[src/rtl/aftab_serial_comparator_if.sv]
// Request/result bundle for the slice-serial magnitude comparator.
// Requester drives operands and start; comparator returns ready/done and flags.
// Flags are registered in the comparator and hold until the next done.
interface aftab_serial_comparator_if #(
  parameter int SIZE = 32
);
  logic            startCompare;
  logic            compareSignedUnsignedBar;
  logic [SIZE-1:0] a;
  logic [SIZE-1:0] b;
  logic            ready;
  logic            done;
  logic            lt;
  logic            eq;
  logic            gt;

  modport master (
    output startCompare, compareSignedUnsignedBar, a, b,
    input  ready, done, lt, eq, gt
  );

  modport slave (
    input  startCompare, compareSignedUnsignedBar, a, b,
    output ready, done, lt, eq, gt
  );
endinterface

[src/rtl/aftab_serial_comparator.sv]
// Slice-serial signed/unsigned magnitude comparator, MSB slice first.
// Latency: NSLICE cycles, or NSLICE-i with AFTAB_SERCMP_EARLY_EXIT_EN (i = first differing slice).
// Backpressure: one request at a time; startCompare is ignored while ready=0 and never queued.
module aftab_serial_comparator #(
  parameter int SIZE  = 32,
  parameter int SLICE = 8
) (
  input logic                     clk,
  input logic                     rst,
  aftab_serial_comparator_if.slave cmp
);

  localparam int NSLICE = SIZE / SLICE;
  localparam int IW     = (NSLICE > 1) ? $clog2(NSLICE) : 1;
  localparam logic [IW-1:0] TOP = IW'(NSLICE - 1);

  typedef enum logic {IDLE, COMPARE} state_t;

  state_t          state;
  logic [IW-1:0]   idx;
  logic            decided;
  logic            dec_lt;
  logic            mode;
  logic [SIZE-1:0] a_q;
  logic [SIZE-1:0] b_q;
  logic            ready_q;
  logic            done_q;
  logic            lt_q;
  logic            eq_q;
  logic            gt_q;

  logic [SLICE-1:0] sa;
  logic [SLICE-1:0] sb;
  logic             s_lt;
  logic             s_gt;
  logic             diff;
  logic             exit_now;
  logic             res_lt;
  logic             res_eq;
  logic             res_gt;

  assign cmp.ready = ready_q;
  assign cmp.done  = done_q;
  assign cmp.lt    = lt_q;
  assign cmp.eq    = eq_q;
  assign cmp.gt    = gt_q;

  // Current slice compare; flipping the sign bit of the top slice maps
  // two's-complement ordering onto unsigned ordering.
  always_comb begin
    sa = a_q[int'(idx)*SLICE +: SLICE];
    sb = b_q[int'(idx)*SLICE +: SLICE];
    if (mode && (idx == TOP)) begin
      sa[SLICE-1] = ~sa[SLICE-1];
      sb[SLICE-1] = ~sb[SLICE-1];
    end
    s_lt = (sa < sb);
    s_gt = (sa > sb);
    diff = s_lt | s_gt;
`ifdef AFTAB_SERCMP_EARLY_EXIT_EN
    exit_now = diff || (idx == '0);
`else
    exit_now = (idx == '0);
`endif
    // An earlier decision wins over anything seen in lower slices.
    res_lt = 1'b0;
    res_eq = 1'b0;
    res_gt = 1'b0;
    if (decided) begin
      res_lt = dec_lt;
      res_gt = ~dec_lt;
    end else if (diff) begin
      res_lt = s_lt;
      res_gt = s_gt;
    end else begin
      res_eq = 1'b1;
    end
  end

  // Control FSM with registered ready/done/flags; reset aborts any operation.
  always_ff @(posedge clk) begin
    if (rst) begin
      state   <= IDLE;
      ready_q <= 1'b1;
      done_q  <= 1'b0;
      lt_q    <= 1'b0;
      eq_q    <= 1'b0;
      gt_q    <= 1'b0;
      idx     <= '0;
      decided <= 1'b0;
      dec_lt  <= 1'b0;
      mode    <= 1'b0;
      a_q     <= '0;
      b_q     <= '0;
    end else begin
      done_q <= 1'b0;
      case (state)
        IDLE: begin
          if (cmp.startCompare) begin
            a_q     <= cmp.a;
            b_q     <= cmp.b;
            mode    <= cmp.compareSignedUnsignedBar;
            idx     <= TOP;
            decided <= 1'b0;
            ready_q <= 1'b0;
            state   <= COMPARE;
          end
        end
        COMPARE: begin
          if (!decided && diff) begin
            decided <= 1'b1;
            dec_lt  <= s_lt;
          end
          if (exit_now) begin
            lt_q    <= res_lt;
            eq_q    <= res_eq;
            gt_q    <= res_gt;
            done_q  <= 1'b1;
            ready_q <= 1'b1;
            state   <= IDLE;
          end else begin
            idx <= idx - 1'b1;
          end
        end
      endcase
    end
  end

endmodule

[src/flat_wrapper.sv]
// flat-port wrapper written by rule: the top's interface ports become plain ports
module aftab_serial_comparator_flat 
#(
  parameter int SIZE  = 32,
  parameter int SLICE = 8
)
  (clk, rst, cmp_startCompare, cmp_compareSignedUnsignedBar, cmp_a, cmp_b, cmp_ready, cmp_done, cmp_lt, cmp_eq, cmp_gt);
  aftab_serial_comparator_if #(.SIZE(SIZE)) cmp_i ();
  input logic clk;
  input logic rst;
  input wire logic [$bits(cmp_i.startCompare)-1:0] cmp_startCompare;
  input wire logic [$bits(cmp_i.compareSignedUnsignedBar)-1:0] cmp_compareSignedUnsignedBar;
  input wire logic [$bits(cmp_i.a)-1:0] cmp_a;
  input wire logic [$bits(cmp_i.b)-1:0] cmp_b;
  output wire logic [$bits(cmp_i.ready)-1:0] cmp_ready;
  output wire logic [$bits(cmp_i.done)-1:0] cmp_done;
  output wire logic [$bits(cmp_i.lt)-1:0] cmp_lt;
  output wire logic [$bits(cmp_i.eq)-1:0] cmp_eq;
  output wire logic [$bits(cmp_i.gt)-1:0] cmp_gt;
  assign cmp_i.startCompare = cmp_startCompare;
  assign cmp_i.compareSignedUnsignedBar = cmp_compareSignedUnsignedBar;
  assign cmp_i.a = cmp_a;
  assign cmp_i.b = cmp_b;
  assign cmp_ready = cmp_i.ready;
  assign cmp_done = cmp_i.done;
  assign cmp_lt = cmp_i.lt;
  assign cmp_eq = cmp_i.eq;
  assign cmp_gt = cmp_i.gt;
  aftab_serial_comparator #(.SIZE(SIZE), .SLICE(SLICE)) u_core (.clk(clk), .rst(rst), .cmp(cmp_i));
endmodule
[config.mk]
export PLATFORM = asap7
export DESIGN_NAME = aftab_serial_comparator_flat
export DESIGN_NICKNAME = d
export VERILOG_FILES = /design/src/rtl/aftab_serial_comparator_if.sv /design/src/rtl/aftab_serial_comparator.sv /design/src/flat_wrapper.sv
export SDC_FILE = /design/constraint.sdc
export NUM_CORES = 1
export LEC_CHECK = 0
export BUFFER_PORTS_ARGS = -buffer_cell BUFx2_ASAP7_75t_R
export CAP_MARGIN = 20
export CORE_ASPECT_RATIO = 1.2
export CORE_MARGIN = 1
export CORE_UTILIZATION = 50
export CORNER = TC
export CTS_CLUSTER_DIAMETER = 50
export DETAILED_ROUTE_END_ITERATION = 6
export PLACE_DENSITY = 0.72
export SKIP_CTS_REPAIR_TIMING = 1
export SYNTH_ARGS = -nofsm -noshare
export SYNTH_HDL_FRONTEND = slang
export SYNTH_SLANG_ARGS = --single-unit
[constraint.sdc]
# times in ps, capacitances in fF
create_clock -name clk -period 399 [get_ports clk]
set_input_delay 59.85 -clock clk [delete_from_list [all_inputs] [get_ports clk]]
set_output_delay 59.85 -clock clk [all_outputs]
set_load 2 [all_outputs]
==> flow_summary.json, run 1 <==
{
  "rrSetupSlack_ps": 19,
  "critPathBufInv": 1,
  "violations": "slew limit",
  "clkPwrFrac_pct": 26.7,
  "crit_arrival_ps": 433,
  "fmax_ghz": 2.63,
  "portBuffers": 72,
  "rr_worst_depth": 8,
  "root_buffer": "BUFx4",
  "instances_no_fill": 546,
  "grt_max_degree": 132,
  "worst_pin_slew_ps": 329,
  "area_delta_synth_final_pct": 13.6,
  "dp_cells": 530,
  "cp.depth": 8,
  "wl_mm": 1.03,
  "path_class": "reg -> reg",
  "cp_max_fo": 24,
  "chipHeight_um": 13.6,
  "worst_slew_margin_rel_pct": -2.74,
  "status": "finished with violations",
  "holdPathStages": 2,
  "finalSetupViolCount": 0,
  "drcViolationCount": 0,
  "nNetsFinal": 525,
  "num_rows": 42,
  "post-place-ws_ps": 18.6,
  "via_per_inst": 6.90,
  "power.share.sequential_pct": 46.5,
  "netSwitchingFraction_pct": 28.2,
  "slowest_stage": "DFFHQNx2",
  "post-route-util_pct": 58.2,
  "power_density_nw_per_um2": 8940,
  "clkTransAtPathRegs_ps": 23,
  "rsz0062_at_grt": "false",
  "clk_path_buf_depth": 2,
  "coreArea_um2": 109,
  "power_frac_comb_pct": 26.9,
  "crit_family": "simple AND/OR/NAND/NOR gates",
  "initialDrtViolationCount": 83,
  "drive_above_1_share_pct": 51.3,
  "post-route-period-util_pct": 95.3,
  "vias": 3767,
  "globalRoute.totalOverflow": 0,
  "die_x_um": 11.6,
  "p_sw_mw": 0.160,
  "ys_types": 31,
  "start_util_pct": 51.2,
  "cap_violations": 0,
  "routabilityCongestion": 0.593,
  "die-area_um2": 158,
  "final_area_um2": 63.4,
  "ys_warn_count": 1,
  "synth_area_um2": 55.8,
  "maxSlewViolCount": 25,
  "grt_pass1_wl_mm": 1.65,
  "synthTopCellsByArea": "DFFHQNx1 39%, OA211x2 19%, NAND2x1 13%",
  "cts_htree_levels": 3,
  "dr.pass1.iters": 4,
  "cts_sinks": 75,
  "hp-class": "in -> reg",
  "ys.flop_type": "DFFHQNx1",
  "grt_use_total_pct": 8.15,
  "grt_pass1_vias": 3628,
  "cpPeakStageDelay_ps": 78,
  "path_cells": "BUFx6f > AND2x2 > AO211x2 > OA211x2 > OR5x1 > OR4x1 > NAND2x1 > AO22x2",
  "crit_required_ps": 452,
  "antenna_cells": 0,
  "synth.avg_cell_area_um2": 0.140,
  "setup_slack_ps": 18.9,
  "leakagePower_nw": 49.3,
  "p_int_mw": 0.407,
  "end_kind": "flip-flop",
  "ir_worst_vdd_v": 0.00374,
  "finalHoldViolations": 0,
  "postSynth.asyncResetShare_pct": 0,
  "finalCriticalPeriod_ps": 380,
  "post-dp-hpwl_um": 756,
  "clock_latency_ps": 61,
  "startpoint_type": "flip-flop",
  "routedWlPerCell_um": 1.89,
  "fin_tns_setup_ps": 0,
  "antenna_left": 0,
  "synth_seq_area_share_pct": 39.2,
  "netlist_instances": 399,
  "clock_skew_ps": 3.44,
  "io_pins": 73,
  "cts_buffers": 9,
  "cts_tree": "done",
  "yosysTopAreaCellShare_pct": 39.2,
  "synth_nets": 467,
  "synth_area_leader_cell": "DFFHQNx1",
  "placed_area_um2": 61.6,
  "ys_seq_elements": 75
}
[cell families after synthesis]
family / share of synthesized area (%)
AO/OA/AOI/OAI: 32.7
flip-flops: 39.2
adder cells (fa/ha/maj): 0.470
AND/OR/NAND/NOR: 20.6
buffers and inverters: 7.13
[per-layer routing]
layer	vias up	track usage [%]	routed length [um]
M2	2010	18.4	404
M7	-	0	0
M6	0	0	0
M5	0	3.07	50
M1	1544	-	-
M4	44	2.92	78
M3	169	15.6	498
[Yosys cell counts (2+ instances only)]
master / count
BUFx2: 26
OA211x2: 90
OR3x1: 5
AO21x1: 4
NAND2x1: 84
NOR2x1: 4
OR4x1: 3
OAI22x1: 2
OA21x2: 4
OR2x2: 2
AOI211x1: 11
MAJx2: 2
AO211x2: 17
AND2x2: 22
OR5x1: 2
BUFx6f: 2
AND3x1: 5
DFFHQNx1: 75
INVx1: 25
BUFx3: 3
[sequential cells by signal, summed over array words and instances (netlist names)]
signal,flops
u_core.cmp.eq,1
u_core.mode,1
u_core.cmp.gt,1
u_core.idx,2
u_core.cmp.done,1
u_core.decided,1
u_core.state,1
u_core.cmp.ready,1
u_core.dec_lt,1
u_core.b_q,32
u_core.cmp.lt,1
u_core.a_q,32
[metrics by stage]
| step | hold WS [ps] | total power, mW |
|---|---|---|
| final | 12.9 | 0.567 |
| after global routing | 9.93 | 0.582 |
| after CTS | 11.8 | 0.566 |
| after detailed placement | 70.9 | 0.422 |
| after global placement | 70.2 | 0.421 |
| after floorplan | 54.6 | 0.401 |
[cell type report]
cell class              instances  area [um^2]
fillers                       603         45.6
flip-flops and latches         75         21.9
repair buffers                 80         6.18
inverters                      26         1.17
well taps                      84         2.45
clock buffers                  16         1.78
multi-input cells             265         30.0
[power groups by stage]
stage / registers, mW / clock network, mW / logic (mW)
floorplan: 0.269 / 0 / 0.131
global placement: 0.273 / 0 / 0.148
global route: 0.265 / 0.160 / 0.158
finish: 0.264 / 0.151 / 0.152
detailed placement: 0.272 / 0 / 0.149
CTS: 0.264 / 0.153 / 0.150
[worst register-to-register path, delay by kind of cell, from the launching register on]
family / cells / stage delay, ps
compound gates: 3 / 95
buf+inv: 1 / 36
flops: 1 / 78
simple gates: 4 / 163
[path summary, 6_finish.rpt]
kind               startpoint                to
min                       rst    u_core.decided
max             u_core.idx[0]     u_core.dec_lt
min reg2reg  u_core.cmp.ready  u_core.cmp.ready
max reg2reg     u_core.idx[0]     u_core.dec_lt
[placed cells by master (no fill, tap or decap), drive strengths merged]
master and instances:
OAI22 2, OR5 2, BUF 96, AOI22 1, OA211 90, OR3 5, INV 26, NOR3 1
AO22 1, AO21 4, AND3 5, AND2 22, MAJ 2, AOI211 11, DFFHQN 75, OA21 4
NOR2 4, AO211 17, AO221 1, OR4 3, AO32 1, NAND2 84, AOI21 1, AND4 1
OAI21 1, OR2 2
No activity file was read; power rests on OpenSTA's default activity.
==> inputs of run 2 (changes only) <==
--- a/config.mk
+++ b/config.mk
@@ -11,6 +11,7 @@
 export CORE_MARGIN = 1
 export CORE_UTILIZATION = 50
 export CORNER = TC
+export CTS_BUF_LIST = BUFx16f_ASAP7_75t_R
 export CTS_CLUSTER_DIAMETER = 50
 export DETAILED_ROUTE_END_ITERATION = 6
 export PLACE_DENSITY = 0.72
==> run 2 against run 1 <==
Net effect: the flow now finishes without violations; count of clock-buffer cells in the layout shrank 7; register-to-register slack gained 3 ps; global-route usage grew 0.13 points.
==> flow_summary.json, run 2 (same netlist as run 1, synthesis figures left out) <==
{
  "clock_skew_ps": 5.68,
  "multi_input_area_um2": 30.0,
  "p_total_mw": 0.668,
  "drcViolationCount": 0,
  "worst_slew_margin_rel_pct": 18.1,
  "reg_top3": "u_core.a_q x32, u_core.b_q x32, u_core.idx x2",
  "fmax_ghz": 2.65,
  "cts_htree_levels": 3,
  "rr_worst_depth": 8,
  "dp_cells": 530,
  "finalCriticalPeriod_ps": 378,
  "finalSetupViolCount": 0,
  "placed_area_um2": 61.6,
  "portBuffers": 72,
  "leakagePower_nw": 52.1,
  "antenna_cells": 0,
  "routabilityCongestion": 0.593,
  "final_area_um2": 64.9,
  "clock_latency_ps": 49,
  "holdWs_ps": 32.3,
  "io_pins": 73,
  "die_x_um": 11.6,
  "cts_tree": "done",
  "area_delta_synth_final_pct": 16.3,
  "clk_path_buf_depth": 2,
  "post-dp-hpwl_um": 756,
  "wl_m3_um": 489,
  "rrSetupSlack_ps": 21,
  "instances_no_fill": 546,
  "fin_tns_setup_ps": 0,
  "grt_max_degree": 132,
  "hp-class": "in -> reg",
  "clkTransAtPathRegs_ps": 10,
  "holdPathStages": 2,
  "via_per_inst": 6.86,
  "die-area_um2": 158,
  "path_class": "reg -> reg",
  "p_sw_mw": 0.178,
  "post-route-period-util_pct": 94.6,
  "crit_arrival_ps": 412,
  "coreArea_um2": 109,
  "wl_m2_um": 408,
  "ir_worst_vdd_v": 0.00463,
  "status": "finished clean",
  "power_frac_comb_pct": 22.6,
  "cp_max_fo": 13,
  "routed-wl-m4_um": 79,
  "root_buffer": "BUFx16f",
  "grt_pass1_vias": 3643,
  "antenna_left": 0,
  "rsz0062_at_grt": "false",
  "fill_cells": 602,
  "clkPwrFrac_pct": 37.4,
  "finalHoldViolations": 0,
  "final_cell_mix": "90 x OA211x2, 84 x NAND2x1, 74 x DFFHQNx1",
  "cts_sinks": 75,
  "cts_buffers": 9,
  "globalRoute.totalOverflow": 0,
  "dr.pass1.iters": 4,
  "post-route-util_pct": 59.5,
  "regArea_um2": 21.9,
  "layout_commonest_cell": "OA211x2",
  "initialDrtViolationCount": 110,
  "power_density_nw_per_um2": 10300,
  "power.share.sequential_pct": 40.0,
  "nNetsFinal": 525,
  "min_to": "u_core.decided",
  "routedWlPerCell_um": 1.89,
  "grt_use_total_pct": 8.28,
  "worst_pin_slew_ps": 262,
  "vias": 3748,
  "chipHeight_um": 13.6,
  "drive_above_1_share_pct": 50.6,
  "num_rows": 42,
  "post-place-ws_ps": 18.6,
  "start_util_pct": 51.2,
  "hp-start": "rst",
  "netSwitchingFraction_pct": 26.6,
  "crit_required_ps": 434,
  "grt_pass1_wl_mm": 1.66,
  "maxSlewViolCount": 0,
  "cap_violations": 0,
  "p_int_mw": 0.490,
  "reg2reg_from": "u_core.idx[0]",
  "startpoint_type": "flip-flop",
  "end_kind": "flip-flop",
  "wl_mm": 1.03,
  "r2r-end": "u_core.dec_lt",
  "setup_slack_ps": 21.4
}
## run 2: cell types whose count changed in the layout (fill, tap and decap cells not counted)
cell     delta
BUFx10      -2
BUFx16f     +9
BUFx2       -3
BUFx4       -9
BUFx4f      -2
INVx1       +3
INVx2       +4
## run 2: critical path, cell delays in order (launching register included)
cell and delay (ps):
DFFHQNx2 74, INVx2 41, BUFx3 38, AO211x2 33, AOI211x1 17, OR5x1 57, OR4x1 52, NAND2x1 26
AO22x2 25
## run 2: how the worst max path moves through the flow
stage | slack, ps | startpoint | cells after the start | to
final | 21 | u_core.idx[0] | 8 | u_core.dec_lt
after floorplan | 59 | u_core.idx[1] | 8 | u_core.dec_lt
after detailed placement | 19 | u_core.idx[0] | 8 | u_core.dec_lt
after CTS | 24 | u_core.idx[0] | 8 | u_core.dec_lt
after global routing | 13 | u_core.idx[0] | 8 | u_core.dec_lt
after global placement | 26 | u_core.idx[0] | 8 | u_core.dec_lt
## run 2: area by class of cell
cell class | count | area share, %
tap | 84 | 3.77
inverter | 26 | 1.80
sequential | 75 | 33.7
multi-input combinational | 265 | 46.2
timing repair buffer | 80 | 9.53
clock buffer | 9 | 4.45
clock inverter | 7 | 0.562
## run 2: layer usage
metal  share of wire, %  track usage [%]
M2                   39             18.6
M3                   47             15.6
M4                  7.6             2.92
M5                  5.3             3.63
M6                    0                0
M7                    0                0
## run 2: power groups by stage
stage	Clock, mW	Sequential (mW)	Combinational (mW)
4_1_cts	0.252	0.268	0.150
2_1_floorplan	0	0.269	0.131
6_report	0.250	0.268	0.151
3_3_place_gp	0	0.273	0.148
5_1_grt	0.260	0.269	0.158
3_5_place_dp	0	0.272	0.149
==> inputs of run 3 (changes only) <==
--- a/config.mk
+++ b/config.mk
@@ -9,12 +9,12 @@
 export CAP_MARGIN = 20
 export CORE_ASPECT_RATIO = 1.2
 export CORE_MARGIN = 1
-export CORE_UTILIZATION = 50
+export CORE_UTILIZATION = 40
 export CORNER = TC
 export CTS_BUF_LIST = BUFx16f_ASAP7_75t_R
 export CTS_CLUSTER_DIAMETER = 50
 export DETAILED_ROUTE_END_ITERATION = 6
-export PLACE_DENSITY = 0.72
+export PLACE_DENSITY = 0.61
 export SKIP_CTS_REPAIR_TIMING = 1
 export SYNTH_ARGS = -nofsm -noshare
 export SYNTH_HDL_FRONTEND = slang
==> run 3 against run 2 <==
Net effect: clock skew rose by 1.4 ps; utilization fell by 12 points; fmax fell by 0.52%; combinational power barely moved; hold slack got worse by 2.3 ps; critical path depth did not move; largest cell class unchanged.
==> flow_summary.json, run 3 (same netlist as run 1, synthesis figures left out) <==
{
  "p_total_mw": 0.670,
  "crit_arrival_ps": 420,
  "portBuffers": 72,
  "antenna_left": 0,
  "final_cell_mix": "90 x OA211x2, 84 x NAND2x1, 74 x DFFHQNx1",
  "ir_worst_vdd_v": 0.00494,
  "initialDrtViolationCount": 116,
  "dp_cells": 544,
  "antenna_cells": 0,
  "area_delta_synth_final_pct": 17.2,
  "crit_required_ps": 439,
  "worst_pin_slew_ps": 218,
  "drcViolationCount": 0,
  "hp-class": "in -> reg",
  "nNetsFinal": 529,
  "grt_pass1_wl_mm": 1.79,
  "grt_max_degree": 82,
  "fin_tns_setup_ps": 0,
  "leakagePower_nw": 52.4,
  "startpoint_type": "flip-flop",
  "wl_mm": 1.11,
  "instances_no_fill": 560,
  "chipHeight_um": 14.9,
  "worst_slew_margin_rel_pct": 32.0,
  "power_frac_comb_pct": 22.8,
  "layout_commonest_cell": "OA211x2",
  "cts_tree": "done",
  "routabilityCongestion": 0.566,
  "power_density_nw_per_um2": 10200,
  "die_x_um": 12.8,
  "finalCriticalPeriod_ps": 380,
  "cp_max_fo": 36,
  "power.share.sequential_pct": 39.9,
  "path_cells": "BUFx6f > AND2x2 > AO211x2 > OA211x2 > OR5x1 > OR4x1 > NAND2x1 > AO22x2",
  "reg2reg_from": "u_core.idx[0]",
  "vias": 3803,
  "fmax_ghz": 2.63,
  "grt_pass1_vias": 3743,
  "rsz0062_at_grt": "false",
  "cp.depth": 8,
  "post-route-period-util_pct": 95.1,
  "cts_buffers": 9,
  "rr_worst_depth": 8,
  "io_pins": 73,
  "maxSlewViolCount": 0,
  "die-area_um2": 191,
  "root_buffer": "BUFx16f",
  "routedWlPerCell_um": 1.98,
  "clkPwrFrac_pct": 37.4,
  "finalSetupViolCount": 0,
  "grt_use_total_pct": 7.37,
  "end_kind": "flip-flop",
  "cts_htree_levels": 3,
  "p_int_mw": 0.490,
  "r2r-end": "u_core.dec_lt",
  "crit_family": "simple AND/OR/NAND/NOR gates",
  "finalHoldViolations": 0,
  "coreArea_um2": 136,
  "slowest_stage": "DFFHQNx2",
  "clock_skew_ps": 7.10,
  "cp-startpoint": "u_core.idx[0]",
  "post-dp-hpwl_um": 810,
  "clock_latency_ps": 51,
  "clk_path_buf_depth": 2,
  "globalRoute.totalOverflow": 0,
  "netSwitchingFraction_pct": 26.8,
  "post-route-util_pct": 48.0,
  "p_sw_mw": 0.180,
  "cap_violations": 0,
  "status": "finished clean",
  "start_util_pct": 40.9,
  "critPathBufInv": 1,
  "endpoint": "u_core.dec_lt",
  "rrSetupSlack_ps": 19,
  "cts_sinks": 75,
  "path_class": "reg -> reg",
  "via_per_inst": 6.79,
  "drive_above_1_share_pct": 51.1,
  "num_rows": 47,
  "reg_top3": "u_core.a_q x32, u_core.b_q x32, u_core.idx x2",
  "fill_cells": 728,
  "dr.pass1.iters": 3,
  "clkTransAtPathRegs_ps": 10,
  "cpPeakStageDelay_ps": 67
}
[run 3: cell types whose count changed in the layout (fill, tap and decap cells not counted), sizes merged]
cell,change
BUF,+4
[run 3: final cells by class]
cell class | instances | area, um^2 | share of cell area [%]
Clock buffer | 9 | 2.89 | 4.41
Clock inverter | 7 | 0.365 | 0.557
Inverter | 26 | 1.17 | 1.78
Multi-Input combinational cell | 265 | 30.0 | 45.8
Sequential cell | 75 | 21.9 | 33.5
Tap cell | 94 | 2.74 | 4.19
Timing Repair Buffer | 84 | 6.42 | 9.81
[run 3: power by group through the flow]
stage	sequential, mW	clock, mW	combinational (mW)
after CTS	0.268	0.254	0.152
final	0.267	0.250	0.152
after global routing	0.268	0.261	0.160
after detailed placement	0.272	0	0.152
after floorplan	0.269	0	0.131
after global placement	0.272	0	0.151
[run 3: worst min path at each step]
stage          slack (ps)             start  cells after the start          endpoint
2_1_floorplan          55               rst                      1    u_core.decided
3_3_place_gp           71     u_core.cmp.eq                      2     u_core.cmp.eq
3_5_place_dp           71  u_core.cmp.ready                      2  u_core.cmp.ready
4_1_cts                30               rst                      2    u_core.decided
5_1_grt                29               rst                      2    u_core.decided
6_report               30               rst                      2    u_core.decided
[run 3: worst register-to-register path: stages (launching register included)]
cell and delay, ps:
DFFHQNx2 67, BUFx6f 35, AND2x2 44, AO211x2 25, OA211x2 39, OR5x1 54
OR4x1 52, NAND2x1 26, AO22x2 25
[run 3: through the flow]
step | hold WS [ps] | setup WS (ps) | instance area [um^2]
4_1_cts | 29.6 | 24.8 | 65.4
5_1_grt | 29.3 | 10.7 | 65.4
2_1_floorplan | 54.6 | 59.2 | 55.8
6_report | 30.0 | 19.5 | 65.4
3_5_place_dp | 71.0 | 21.4 | 62.2
3_3_place_gp | 70.6 | 28.2 | 62.2
[run 3: layer usage]
metal	wire, um	GRT usage, %
M6	0	0
M3	541	14.4
M2	434	15.3
M7	0	0
M5	62	3.29
M4	70	3.13
